===== src/rtl/lzd_seq_pkg.sv =====
// Shared types and default sizing for the sequential leading-zero detector
// and its per-word priority encoder.
package lzd_seq_pkg;

  typedef enum logic [1:0] {
    IDLE = 2'd0,
    SCAN = 2'd1,
    DONE = 2'd2
  } state_t;

  localparam int DEF_WORD_W    = 16;
  localparam int DEF_MAX_WORDS = 4;
  localparam int DEF_CNT_W     = 7;

  function automatic int satCount(input int wordW, input int maxWords);
    return wordW * maxWords;
  endfunction

  // Count reported when every word of the virtual word is zero.
  localparam int SAT_COUNT = DEF_WORD_W * DEF_MAX_WORDS;

  function automatic int clog2Min1(input int v);
    return (v > 1) ? $clog2(v) : 1;
  endfunction

endpackage


===== src/rtl/lzd_word.sv =====
// Combinational priority encoder: leading-zero count and zero flag of one word.
module lzd_word
  import lzd_seq_pkg::*;
#(
  parameter int WORD_W = DEF_WORD_W,
  parameter int LZ_W   = clog2Min1(DEF_WORD_W)
) (
  input  logic [WORD_W-1:0] word_i,
  output logic [LZ_W-1:0]   lz_o,
  output logic              zero_o
);

  // Scanning upward lets the highest set bit overwrite all lower candidates.
  always_comb begin
    lz_o = '0;
    for (int i = 0; i < WORD_W; i++) begin
      if (word_i[i]) begin
        lz_o = LZ_W'(WORD_W - 1 - i);
      end
    end
  end

  assign zero_o = ~|word_i;

endmodule


===== src/rtl/lzd_seq.sv =====
// Sequential leading-zero detector over up to MAX_WORDS random words
// concatenated MSB-first; reports count, left-aligned fraction and all-zero flag.
module lzd_seq
  import lzd_seq_pkg::*;
#(
  parameter int WORD_W    = DEF_WORD_W,
  parameter int MAX_WORDS = DEF_MAX_WORDS,
  parameter int CNT_W     = DEF_CNT_W
) (
  input  logic              clk,
  input  logic              rst,
  input  logic              en,
  input  logic [WORD_W-1:0] rnd_in,
  input  logic              rnd_valid,
  output logic              rnd_ready,
  output logic [CNT_W-1:0]  LZDout,
  output logic [WORD_W-2:0] frac,
  output logic              all_zero,
  output logic              busy,
  output logic              done
);

  localparam int LZ_W    = clog2Min1(WORD_W);
  localparam int IDX_W   = clog2Min1(MAX_WORDS);
  localparam int SAT_CNT = satCount(WORD_W, MAX_WORDS);

  state_t            state_q, state_d;
  logic [CNT_W-1:0]  count_q, count_d;
  logic [IDX_W-1:0]  idx_q, idx_d;
  logic [CNT_W-1:0]  lzd_q, lzd_d;
  logic [WORD_W-2:0] frac_q, frac_d;
  logic              allZero_q, allZero_d;

  logic [LZ_W-1:0]   wordLz;
  logic              wordZero;
  logic [WORD_W-1:0] shifted;
  logic              accept;

  lzd_word #(
    .WORD_W (WORD_W),
    .LZ_W   (LZ_W)
  ) u_lzd_word (
    .word_i (rnd_in),
    .lz_o   (wordLz),
    .zero_o (wordZero)
  );

  // Shifting by lz puts the leading one at the MSB; the bits beneath it are the fraction.
  assign shifted = rnd_in << wordLz;
  assign accept  = rnd_valid && (state_q == SCAN);

  always_comb begin
    state_d   = state_q;
    count_d   = count_q;
    idx_d     = idx_q;
    lzd_d     = lzd_q;
    frac_d    = frac_q;
    allZero_d = allZero_q;
    case (state_q)
      IDLE: begin
        if (en) begin
          state_d = SCAN;
          count_d = '0;
          idx_d   = '0;
        end
      end
      SCAN: begin
        if (accept) begin
          if (!wordZero) begin
            lzd_d     = count_q + CNT_W'(wordLz);
            frac_d    = shifted[WORD_W-2:0];
            allZero_d = 1'b0;
            state_d   = DONE;
          end else begin
            count_d = count_q + CNT_W'(WORD_W);
            idx_d   = idx_q + IDX_W'(1);
            if (idx_q == IDX_W'(MAX_WORDS - 1)) begin
              lzd_d     = CNT_W'(SAT_CNT);
              frac_d    = '0;
              allZero_d = 1'b1;
              state_d   = DONE;
            end
          end
        end
      end
      DONE:    state_d = IDLE;
      default: state_d = IDLE;
    endcase
  end

  always_ff @(posedge clk) begin
    if (!rst) begin
      state_q   <= IDLE;
      count_q   <= '0;
      idx_q     <= '0;
      lzd_q     <= '0;
      frac_q    <= '0;
      allZero_q <= 1'b0;
    end else begin
      state_q   <= state_d;
      count_q   <= count_d;
      idx_q     <= idx_d;
      lzd_q     <= lzd_d;
      frac_q    <= frac_d;
      allZero_q <= allZero_d;
    end
  end

  assign rnd_ready = (state_q == SCAN);
  assign busy      = (state_q != IDLE);
  assign done      = (state_q == DONE);
  assign LZDout    = lzd_q;
  assign frac      = frac_q;
  assign all_zero  = allZero_q;

endmodule


===== config.mk =====
export PLATFORM = ihp-sg13g2
export DESIGN_NAME = lzd_seq
export DESIGN_NICKNAME = d
export VERILOG_FILES = /design/src/rtl/lzd_seq_pkg.sv /design/src/rtl/lzd_word.sv /design/src/rtl/lzd_seq.sv
export SDC_FILE = /design/constraint.sdc
export NUM_CORES = 1
export LEC_CHECK = 0
export ABC_AREA = 1
export BUFFER_PORTS_ARGS = -buffer_cell sg13g2_buf_2
export CORE_ASPECT_RATIO = 1.25
export CORE_MARGIN = 20
export CORE_UTILIZATION = 50
export CTS_CLUSTER_SIZE = 7
export DETAILED_ROUTE_END_ITERATION = 7
export GPL_TIMING_DRIVEN = 0
export PLACE_DENSITY_LB_ADDON = 0.08
export SYNTH_ARGS = -nofsm -noshare
export SYNTH_HDL_FRONTEND = slang
export SYNTH_SLANG_ARGS = --single-unit

===== constraint.sdc =====
create_clock -name clk -period 1.5 [get_ports clk]
set_input_delay 0.3 -clock clk [delete_from_list [all_inputs] [get_ports clk]]
set_output_delay 0.3 -clock clk [all_outputs]
set_load 0.01 [all_outputs]

==> results of run 1 <==
cell usage in the layout (no fill, tap or decap), types with 13 or more instances in the layout:
cell      instances
buf_1            79
nand3_1          57
nand2_2          43
buf_2            42
nand2_1          35
dfrbpq_1         30
tiehi            30
inv_1            22
a21oi_1          21
nor2_1           17
o21ai_1          14
buf_4            13
cell usage after synthesis, drive strengths merged:
| library cell | count | share of area |
|---|---|---|
| nor3 | 9 | 0.022 |
| dfrbpq | 30 | 0.39 |
| inv | 31 | 0.048 |
| xnor2 | 1 | 0.0038 |
| nand2 | 78 | 0.17 |
| nor4 | 1 | 0.0029 |
| nor2 | 26 | 0.052 |
| nand3b | 1 | 0.0034 |
| nand3 | 57 | 0.14 |
| o21ai | 14 | 0.034 |
| a21oi | 31 | 0.076 |
| buf | 12 | 0.041 |
| nor2b | 3 | 0.0072 |
| nand2b | 2 | 0.0062 |
| xor2 | 1 | 0.0038 |
| tiehi | 1 | 0.0019 |
| a22oi | 2 | 0.0057 |
area by class of cell:
class	count	share of cell area
timing repair buffer	136	0.257
sequential	30	0.247
multi-input combinational	226	0.364
tie	30	0.0367
buffer	10	0.0333
clock buffer	9	0.0220
inverter	31	0.0379
clock inverter	2	0.00183
per-layer routing:
layer	wire, um	global-route usage
Metal2	6130	0.257
Metal3	4060	0.113
Metal4	1660	0.00974
Metal5	0	0
kinds of logic (layout without fill, tap and decap cells):
kind of cell / count (synthesis) / in the layout / synth area share
and+or+nand+nor: 177 / 177 / 0.396
AOI/OAI and AO/OA: 47 / 47 / 0.115
buffers and inverters: 43 / 188 / 0.0894
DFF: 30 / 30 / 0.389
xor gates and xnor gates: 2 / 2 / 0.00769
other: 1 / 30 / 0.00192
power by group:
| group | switching (mW) | internal [mW] |
|---|---|---|
| clock network | 0.189 | 0.223 |
| registers | 0.0118 | 1.12 |
| logic | 0.245 | 0.202 |
metrics by stage:
step           instances  TNS (ns)  cell area (um2)  power, mW  worst slack [ns]
3_3_place_gp         373     -6.98             4390       1.41            -0.326
3_5_place_dp         388    -14.77             4490       1.42            -0.800
6_report             474     -1.50             5940       1.99            -0.116
4_1_cts              458    -0.118             5450       1.91           -0.0431
5_1_grt              474     -3.27             5940       2.07            -0.198
2_1_floorplan        329         0             3990       1.32           0.00169
flip-flops by register name (all words and copies together), names as in the netlist:
signal	cells
count_q	3
LZDout	7
idx_q	2
state_q	2
frac	15
all_zero	1
how the worst min path moves through the flow:
stage | slack (ns) | end | cells past startpoint
final | 0.26 | frac[14]$_SDFFE_PN0P_ | 3
after floorplan | 0.28 | idx_q[0]$_SDFFE_PN0P_ | 2
after detailed placement | 0.29 | LZDout[0]$_SDFFE_PN0P_ | 2
after global routing | 0.26 | frac[14]$_SDFFE_PN0P_ | 3
after CTS | 0.25 | frac[14]$_SDFFE_PN0P_ | 3
after global placement | 0.29 | idx_q[0]$_SDFFE_PN0P_ | 2
tightest hold or removal path, stage by stage:
cell	delay (ns)
buf_1	0.06
o21ai_1	0.04
a21oi_1	0.03
what timing repair did:
item | CTS | global route
hold endpoints to repair | 0 | 0
gates cloned | 0 | 0
setup buffers | 63 | 35
setup endpoints to repair | 24 | 29
pin swaps | 33 | 42
gates resized for setup | 60 | 56
==> results.sh, run 1 <==
export IMPL_cts_made_buffers=9
export IMPL_powerDensity_nw_per_um2=336
export IMPL_slowest_delay_ns=0.15
export IMPL_crit_path_start="rnd_in[0]"
export IMPL_path_common_cell="buf_16"
export IMPL_routed_wl_um=11900
export IMPL_worst_ep_required_time_ns=1.59
export IMPL_root_buffer="buf_4"
export IMPL_multi_input_area_um2=2160
export IMPL_register_area_um2=1470
export IMPL_arrival_ns=1.70
export IMPL_violations="negative setup slack"
export IMPL_place_congestion=0.506
export IMPL_grt_usage=0.0902
export IMPL_die_y_um=137
export IMPL_max_cap_violations=0
export IMPL_via_per_inst=5.94
export IMPL_cp_max_fo=8
export IMPL_dr_pass1_iters=5
export IMPL_tap_cells=0
export IMPL_worstHoldStart="rst"
export IMPL_hold_slack_ns=0.256
export IMPL_clock_latency_ns=0.21
export IMPL_p_leak_nw=121
export IMPL_peakVddDrop_mv=5.36
export IMPL_diodes=0
export IMPL_timing_rr_end="frac[5]$_SDFFE_PN0P_"
export IMPL_cts_max_level=3
export IMPL_dp_hpwl_um=7130
export IMPL_nFillCells=263
export IMPL_fin_ws_ns=-0.116
export IMPL_grt_pass1_wl_um=16400
export IMPL_clkTransAtPathRegs_ns=0.04
export IMPL_ys_seq_area_frac=0.389
export IMPL_wl_per_cell_um=25.0
export IMPL_ant_nets=0
export IMPL_timing_critical_path_buf_inv=8
export IMPL_cts_hold_buf=0
export IMPL_ys_seq_elements=30
export IMPL_tritoncts="done"
export IMPL_finalSetupViolations=25
export IMPL_grt_pass1_vias=2543
export IMPL_r2r_start="state_q[0]$_SDFFE_PN0P_"
export IMPL_overflow=0
export IMPL_fin_util=0.847
export IMPL_worstPathCellList="buf_16, nor2_2, buf_1, nand3_1, nor2_2, nand3_1, buf_2, a21oi_2, nand2b_1, nor2_2, buf_8, inv_8, buf_16, buf_16, buf_16, a22oi_1, nor2_1"
export IMPL_rrSetupSlack_ns=0.12
export IMPL_clock_sinks=30
export IMPL_io_pins=46
export IMPL_critPathCapture="LZDout[4]$_SDFFE_PN0P_"
export IMPL_cp_end_kind="register"
export IMPL_dieArea_um2=16100
export IMPL_final_hold_viol_count=0
export IMPL_vias=2815
export IMPL_skew_ns=0.00416
export IMPL_reg2regPathDepth=10
export IMPL_start_util=0.539
export IMPL_fp_row_count=24
export IMPL_area_growth_pct=57.3
export IMPL_postSynthCellCount=300
export IMPL_port_buffers=44
export IMPL_grt_max_degree=9
export IMPL_cp_num_cells=17
export IMPL_drc=0
export IMPL_min_period_over_period=1.08
export IMPL_drv_fanout=0
export IMPL_cp_start_kind="input port"
export IMPL_drive_gt1_frac=0.325
export IMPL_worstMarginPinSlew_ns=0.306
export IMPL_max_clock_freq_ghz=0.619
export IMPL_ys_warn_count=1
export IMPL_cp_top_family="simple AND/OR/NAND/NOR gates"
export IMPL_maxSlewHeadroom=0.878
export IMPL_cts_path_max_buffers=2
export IMPL_slew_viol_final=0
export IMPL_antenna_found_initial=0
export IMPL_avgSynthCellArea_um2=12.6
export IMPL_chipWidth_um=118
export IMPL_status="finished, violations left"
export IMPL_period_needed_ns=1.62
export IMPL_nets=494
export IMPL_synth_cell_types=25
export IMPL_grt_setup_unrepaired="yes"
export IMPL_core_area_um2=7010
export IMPL_drtIter0Drc=322
export IMPL_crit_type="input port to register"
export IMPL_cp_slowest_cell="nand3_1"
export IMPL_hp_class="input port to register"
export IMPL_syn_area_um2=3780
No activity file was read; power rests on OpenSTA's default activity.
==> run 2: changes to the inputs <==
- SETUP_SLACK_MARGIN: default -> 0.1
==> run 2 against run 1 <==
  * Combinational power rose by 6.5%
  * Critical path type unchanged
  * Via count rose by 9.3%
  * Maximum frequency decreased by 15%
  * Sequential power about the same
  * Clock skew grew 0.0047 ns
  * The flow still finishes with violations (negative setup slack)
==> results.sh, run 2 (synthesis results as in run 1) <==
export IMPL_largest_reg_flops=15
export IMPL_cts_made_buffers=9
export IMPL_area_growth_pct=66.7
export IMPL_min_period_over_period=1.27
export IMPL_peakVddDrop_mv=4.54
export IMPL_p_leak_nw=114
export IMPL_drc=0
export IMPL_wl_per_cell_um=27.6
export IMPL_chipWidth_um=118
export IMPL_fp_row_count=24
export IMPL_hp_class="input port to register"
export IMPL_cp_max_fo=6
export IMPL_dp_hpwl_um=6980
export IMPL_grt_pass1_wl_um=16600
export IMPL_dr_pass1_iters=4
export IMPL_place_congestion=0.511
export IMPL_powerDensity_nw_per_um2=325
export IMPL_worstMarginPinSlew_ns=0.281
export IMPL_cp_top_family="buffers and inverters"
export IMPL_dp_cells=388
export IMPL_wl_metal4_um=2330
export IMPL_worst_ep_required_time_ns=1.57
export IMPL_max_clock_freq_ghz=0.526
export IMPL_hold_slack_ns=0.266
export IMPL_fin_ws_ns=-0.401
export IMPL_final_hold_viol_count=0
export IMPL_drv_fanout=0
export IMPL_period_needed_ns=1.90
export IMPL_grt_pass1_vias=2570
export IMPL_start_util=0.539
export IMPL_max_cap_violations=0
export IMPL_final_common_cell="buf_1"
export IMPL_dieArea_um2=16100
export IMPL_tritoncts="done"
export IMPL_path_common_cell="buf_1"
export IMPL_drive_gt1_frac=0.364
export IMPL_clock_sinks=30
export IMPL_via_per_inst=6.26
export IMPL_drtIter0Drc=265
export IMPL_die_y_um=137
export IMPL_diodes=0
export IMPL_antenna_found_initial=0
export IMPL_worstPathCellList="buf_16, nor2_2, nand3_1, buf_1, buf_1, buf_1, buf_1, buf_1, buf_1, buf_1, buf_1, buf_2, nand2_2, a21oi_2, buf_8, buf_16, nor3_2, nand3_1, a21oi_1"
export IMPL_clkTransAtPathRegs_ns=0.04
export IMPL_cp_start_kind="input port"
export IMPL_vias=3078
export IMPL_port_buffers=44
export IMPL_clock_latency_ns=0.22
export IMPL_dpl_cell_area_um2=4510
export IMPL_grt_setup_unrepaired="yes"
export IMPL_arrival_ns=1.97
export IMPL_io_pins=46
export IMPL_maxSlewHeadroom=0.888
export IMPL_crit_type="input port to register"
export IMPL_wl_metal2_um=6620
export IMPL_place_ws_ns=-0.768
export IMPL_finalSetupViolations=28
export IMPL_root_buffer="buf_4"
export IMPL_overflow=0
export IMPL_violations="negative setup slack"
export IMPL_core_area_um2=7010
export IMPL_wl_metal3_um=4600
export IMPL_cts_path_max_buffers=2
export IMPL_cp_end_kind="register"
export IMPL_cts_hold_buf=0
export IMPL_slew_viol_final=0
export IMPL_nFillCells=204
export IMPL_cp_slowest_cell="nand3_1"
export IMPL_tap_cells=0
export IMPL_design_area_um2=6300
export IMPL_mostFrequentLayoutCells="80 x buf_1, 57 x nand3_1, 53 x buf_2"
export IMPL_nets=512
export IMPL_routed_wl_um=13600
export IMPL_ant_nets=0
export IMPL_final_cells=492
export IMPL_slowest_delay_ns=0.17
export IMPL_timing_critical_path_buf_inv=12
export IMPL_grt_usage=0.0915
export IMPL_grt_max_degree=9
export IMPL_total_power_mw=2.05
export IMPL_skew_ns=0.00888
export IMPL_cts_max_level=3
export IMPL_status="finished, violations left"
run 2: cell types whose count changed in the layout (fill, tap and decap cells not counted), moves of 3 or more:
cell and change:
nand2_2 -5, buf_2 +11, nor2_2 +3, nor2_1 -3, buf_8 +8, nor3_1 -6, buf_4 -3, nor3_2 +6
nand2_1 +5
run 2: repair_timing:
| action | CTS | global route |
|---|---|---|
| hold endpoints to repair | 0 | 0 |
| cloned | 0 | 0 |
| pin swaps | 42 | 30 |
| setup endpoints to repair | 24 | 29 |
| setup buffers | 62 | 31 |
| resized for setup | 93 | 56 |
run 2: final cells by class:
cell class	count	area (um2)	share of cell area
Buffer	12	225	0.0357
Clock buffer	9	131	0.0207
Clock inverter	2	10.9	0.00173
Inverter	31	234	0.0372
Multi-Input combinational cell	226	2210	0.351
Sequential cell	30	1470	0.233
Tie cell	30	218	0.0346
Timing Repair Buffer	152	1800	0.286
run 2: path summary, 6_finish.rpt:
kind / endpoint / slack [ns] / cells past startpoint / from
worst max register to register: frac[1]$_SDFFE_PN0P_ / 0.03 / 10 / state_q[0]$_SDFFE_PN0P_
worst min register to register: frac[6]$_SDFFE_PN0P_ / 0.30 / 2 / frac[6]$_SDFFE_PN0P_
worst min-delay path: frac[14]$_SDFFE_PN0P_ / 0.27 / 3 / rst
worst max-delay path: frac[1]$_SDFFE_PN0P_ / -0.40 / 19 / rnd_in[0]
run 2: layer usage:
| layer | part of all wire | GRT usage |
|---|---|---|
| Metal2 | 0.49 | 0.254 |
| Metal3 | 0.34 | 0.115 |
| Metal4 | 0.17 | 0.0160 |
| Metal5 | 0.0020 | 0 |
run 2: through the flow:
step / setup TNS (ns) / utilization
3_3_place_gp: -6.69 / 0.628
4_1_cts: -0.665 / 0.811
2_1_floorplan: 0 / -
5_1_grt: -9.23 / 0.898
6_report: -7.13 / 0.898
3_5_place_dp: -14.12 / 0.644
run 2: power breakdown:
part | switching (mW) | internal (mW) | total [mW]
Clock | 0.213 | 0.224 | 0.436
Sequential | 0.0129 | 1.12 | 1.13
Combinational | 0.257 | 0.217 | 0.475
run 2: tightest hold or removal path: cells and delay by family:
family	cells	cell delay (ns)
compound gates	2	0.08
buf+inv	1	0.07
==> run 3: changes to the inputs <==
- CELL_PAD_IN_SITES_DETAIL_PLACEMENT: default -> 0
- CELL_PAD_IN_SITES_GLOBAL_PLACEMENT: default -> 2
- CORE_UTILIZATION: 50 -> 30
==> run 3 against run 2 <==
  * The flow still finishes with violations (negative setup slack)
  * Clock power down 3%
  * Sequential cell count did not move
  * Cell count shrank 2.4%
  * Register-to-register slack better by 0.03 ns
  * Clock skew decreased by 0.0026 ns
  * Sequential power about the same
  * Critical endpoint is now idx_q[0]$_SDFFE_PN0P_
  * Largest cell class unchanged
  * Largest power group unchanged
==> results.sh, run 3 (synthesis results as in run 1) <==
export IMPL_status="finished, violations left"
export IMPL_violations="negative setup slack"
export IMPL_grt_pass1_vias=2495
export IMPL_grt_max_degree=9
export IMPL_grt_setup_unrepaired="yes"
export IMPL_arrival_ns=1.85
export IMPL_p_leak_nw=406
export IMPL_top_usage_layer="Metal2"
export IMPL_cts_max_level=3
export IMPL_worstMarginPinSlew_ns=0.235
export IMPL_nets=500
export IMPL_tap_cells=0
export IMPL_drv_fanout=0
export IMPL_grt_metal2_usage=0.194
export IMPL_core_area_um2=12100
export IMPL_dr_pass1_iters=4
export IMPL_dieArea_um2=23200
export IMPL_vias=2580
export IMPL_tritoncts="done"
export IMPL_min_period_over_period=1.17
export IMPL_fp_row_count=32
export IMPL_port_buffers=44
export IMPL_cp_max_fo=3
export IMPL_cts_made_buffers=9
export IMPL_drtIter0Drc=154
export IMPL_final_hold_viol_count=0
export IMPL_io_pins=46
export IMPL_total_power_mw=2.01
export IMPL_maxSlewHeadroom=0.906
export IMPL_rrSetupSlack_ns=0.06
export IMPL_use_metal3=0.0851
export IMPL_slew_viol_final=0
export IMPL_max_clock_freq_ghz=0.570
export IMPL_die_y_um=165
export IMPL_cts_path_max_buffers=2
export IMPL_period_needed_ns=1.76
export IMPL_fin_ws_ns=-0.256
export IMPL_mostFrequentLayoutCells="78 x buf_1, 57 x nand3_1, 46 x buf_2"
export IMPL_diodes=0
export IMPL_place_ws_ns=-0.880
export IMPL_hp_class="input port to register"
export IMPL_finalSetupViolations=25
export IMPL_crit_type="input port to register"
export IMPL_root_buffer="buf_4"
export IMPL_powerDensity_nw_per_um2=326
export IMPL_final_cells=480
export IMPL_place_congestion=0.498
export IMPL_worst_ep_required_time_ns=1.59
export IMPL_area_growth_pct=63.0
export IMPL_skew_ns=0.00632
export IMPL_dp_cells=388
export IMPL_fin_util=0.510
export IMPL_cp_end_kind="register"
export IMPL_clkTransAtPathRegs_ns=0.04
export IMPL_clock_sinks=30
export IMPL_antenna_found_initial=0
export IMPL_grt_usage=0.0663
export IMPL_nFillCells=763
export IMPL_ant_nets=0
export IMPL_start_util=0.313
export IMPL_grt_pass1_wl_um=16700
export IMPL_largest_reg_flops=15
export IMPL_cp_start_kind="input port"
export IMPL_via_per_inst=5.38
export IMPL_dp_hpwl_um=8110
export IMPL_drive_gt1_frac=0.346
export IMPL_wl_per_cell_um=23.2
export IMPL_max_cap_violations=0
export IMPL_routed_wl_um=11100
export IMPL_final_common_cell="buf_1"
export IMPL_peakVddDrop_mv=3.25
export IMPL_drc=0
export IMPL_chipWidth_um=140
export IMPL_grt_use_metal4=0.00165
export IMPL_clock_latency_ns=0.22
export IMPL_overflow=0
run 3: timing repair:
| action | CTS | global route |
|---|---|---|
| pin swaps | 44 | 31 |
| endpoints found under the setup margin | 24 | 29 |
| resized for setup | 93 | 38 |
| setup buffers | 68 | 13 |
| hold buffers | 0 | 0 |
run 3: metal layers:
metal | wire [um] | vias to the layer above
Metal1 | - | 1350
Metal3 | 4080 | 80
Metal5 | 0 | -
Metal4 | 537 | 0
Metal2 | 6530 | 1150
run 3: cell type report:
type	count	area, um2	area share
tie cells	30	218	0.0354
clock buffers	9	131	0.0212
flip-flops and latches	30	1470	0.239
clock inverters	2	10.9	0.00177
plain buffers	12	288	0.0469
inverters	31	216	0.0351
multi-input cells	226	2200	0.358
repair buffers	140	1620	0.263
run 3: report_power, final:
| group | internal (mW) | switching (mW) |
|---|---|---|
| clock | 0.223 | 0.200 |
| combinational | 0.220 | 0.231 |
| sequential | 1.12 | 0.0120 |
run 3: final timing paths:
check | startpoint | end | cells past startpoint
min reg2reg | LZDout[0]$_SDFFE_PN0P_ | LZDout[0]$_SDFFE_PN0P_ | 2
max reg2reg | state_q[0]$_SDFFE_PN0P_ | frac[6]$_SDFFE_PN0P_ | 11
max | rnd_in[5] | idx_q[0]$_SDFFE_PN0P_ | 20
min | rst | frac[14]$_SDFFE_PN0P_ | 3
run 3: metrics by stage:
stage / TNS (ns) / hold slack (ns) / area [um2]
finish: -2.75 / 0.256 / 6150
global route: -5.84 / 0.253 / 6150
CTS: -1.14 / 0.260 / 5800
detailed placement: -16.96 / 0.291 / 4510
global placement: -9.46 / 0.284 / 4400
floorplan: 0 / 0.275 / 4000
run 3: critical path, cell delays in order:
cell	delay, ns
buf_8	0.06
nor2_2	0.08
nand3_1	0.14
nor2_2	0.09
nand3_1	0.14
buf_1	0.11
buf_1	0.06
buf_1	0.06
buf_1	0.07
buf_2	0.07
buf_2	0.07
buf_2	0.07
buf_2	0.08
inv_2	0.03
o21ai_1	0.06
inv_2	0.06
buf_1	0.08
buf_1	0.07
a21oi_1	0.07
nor3_2	0.08
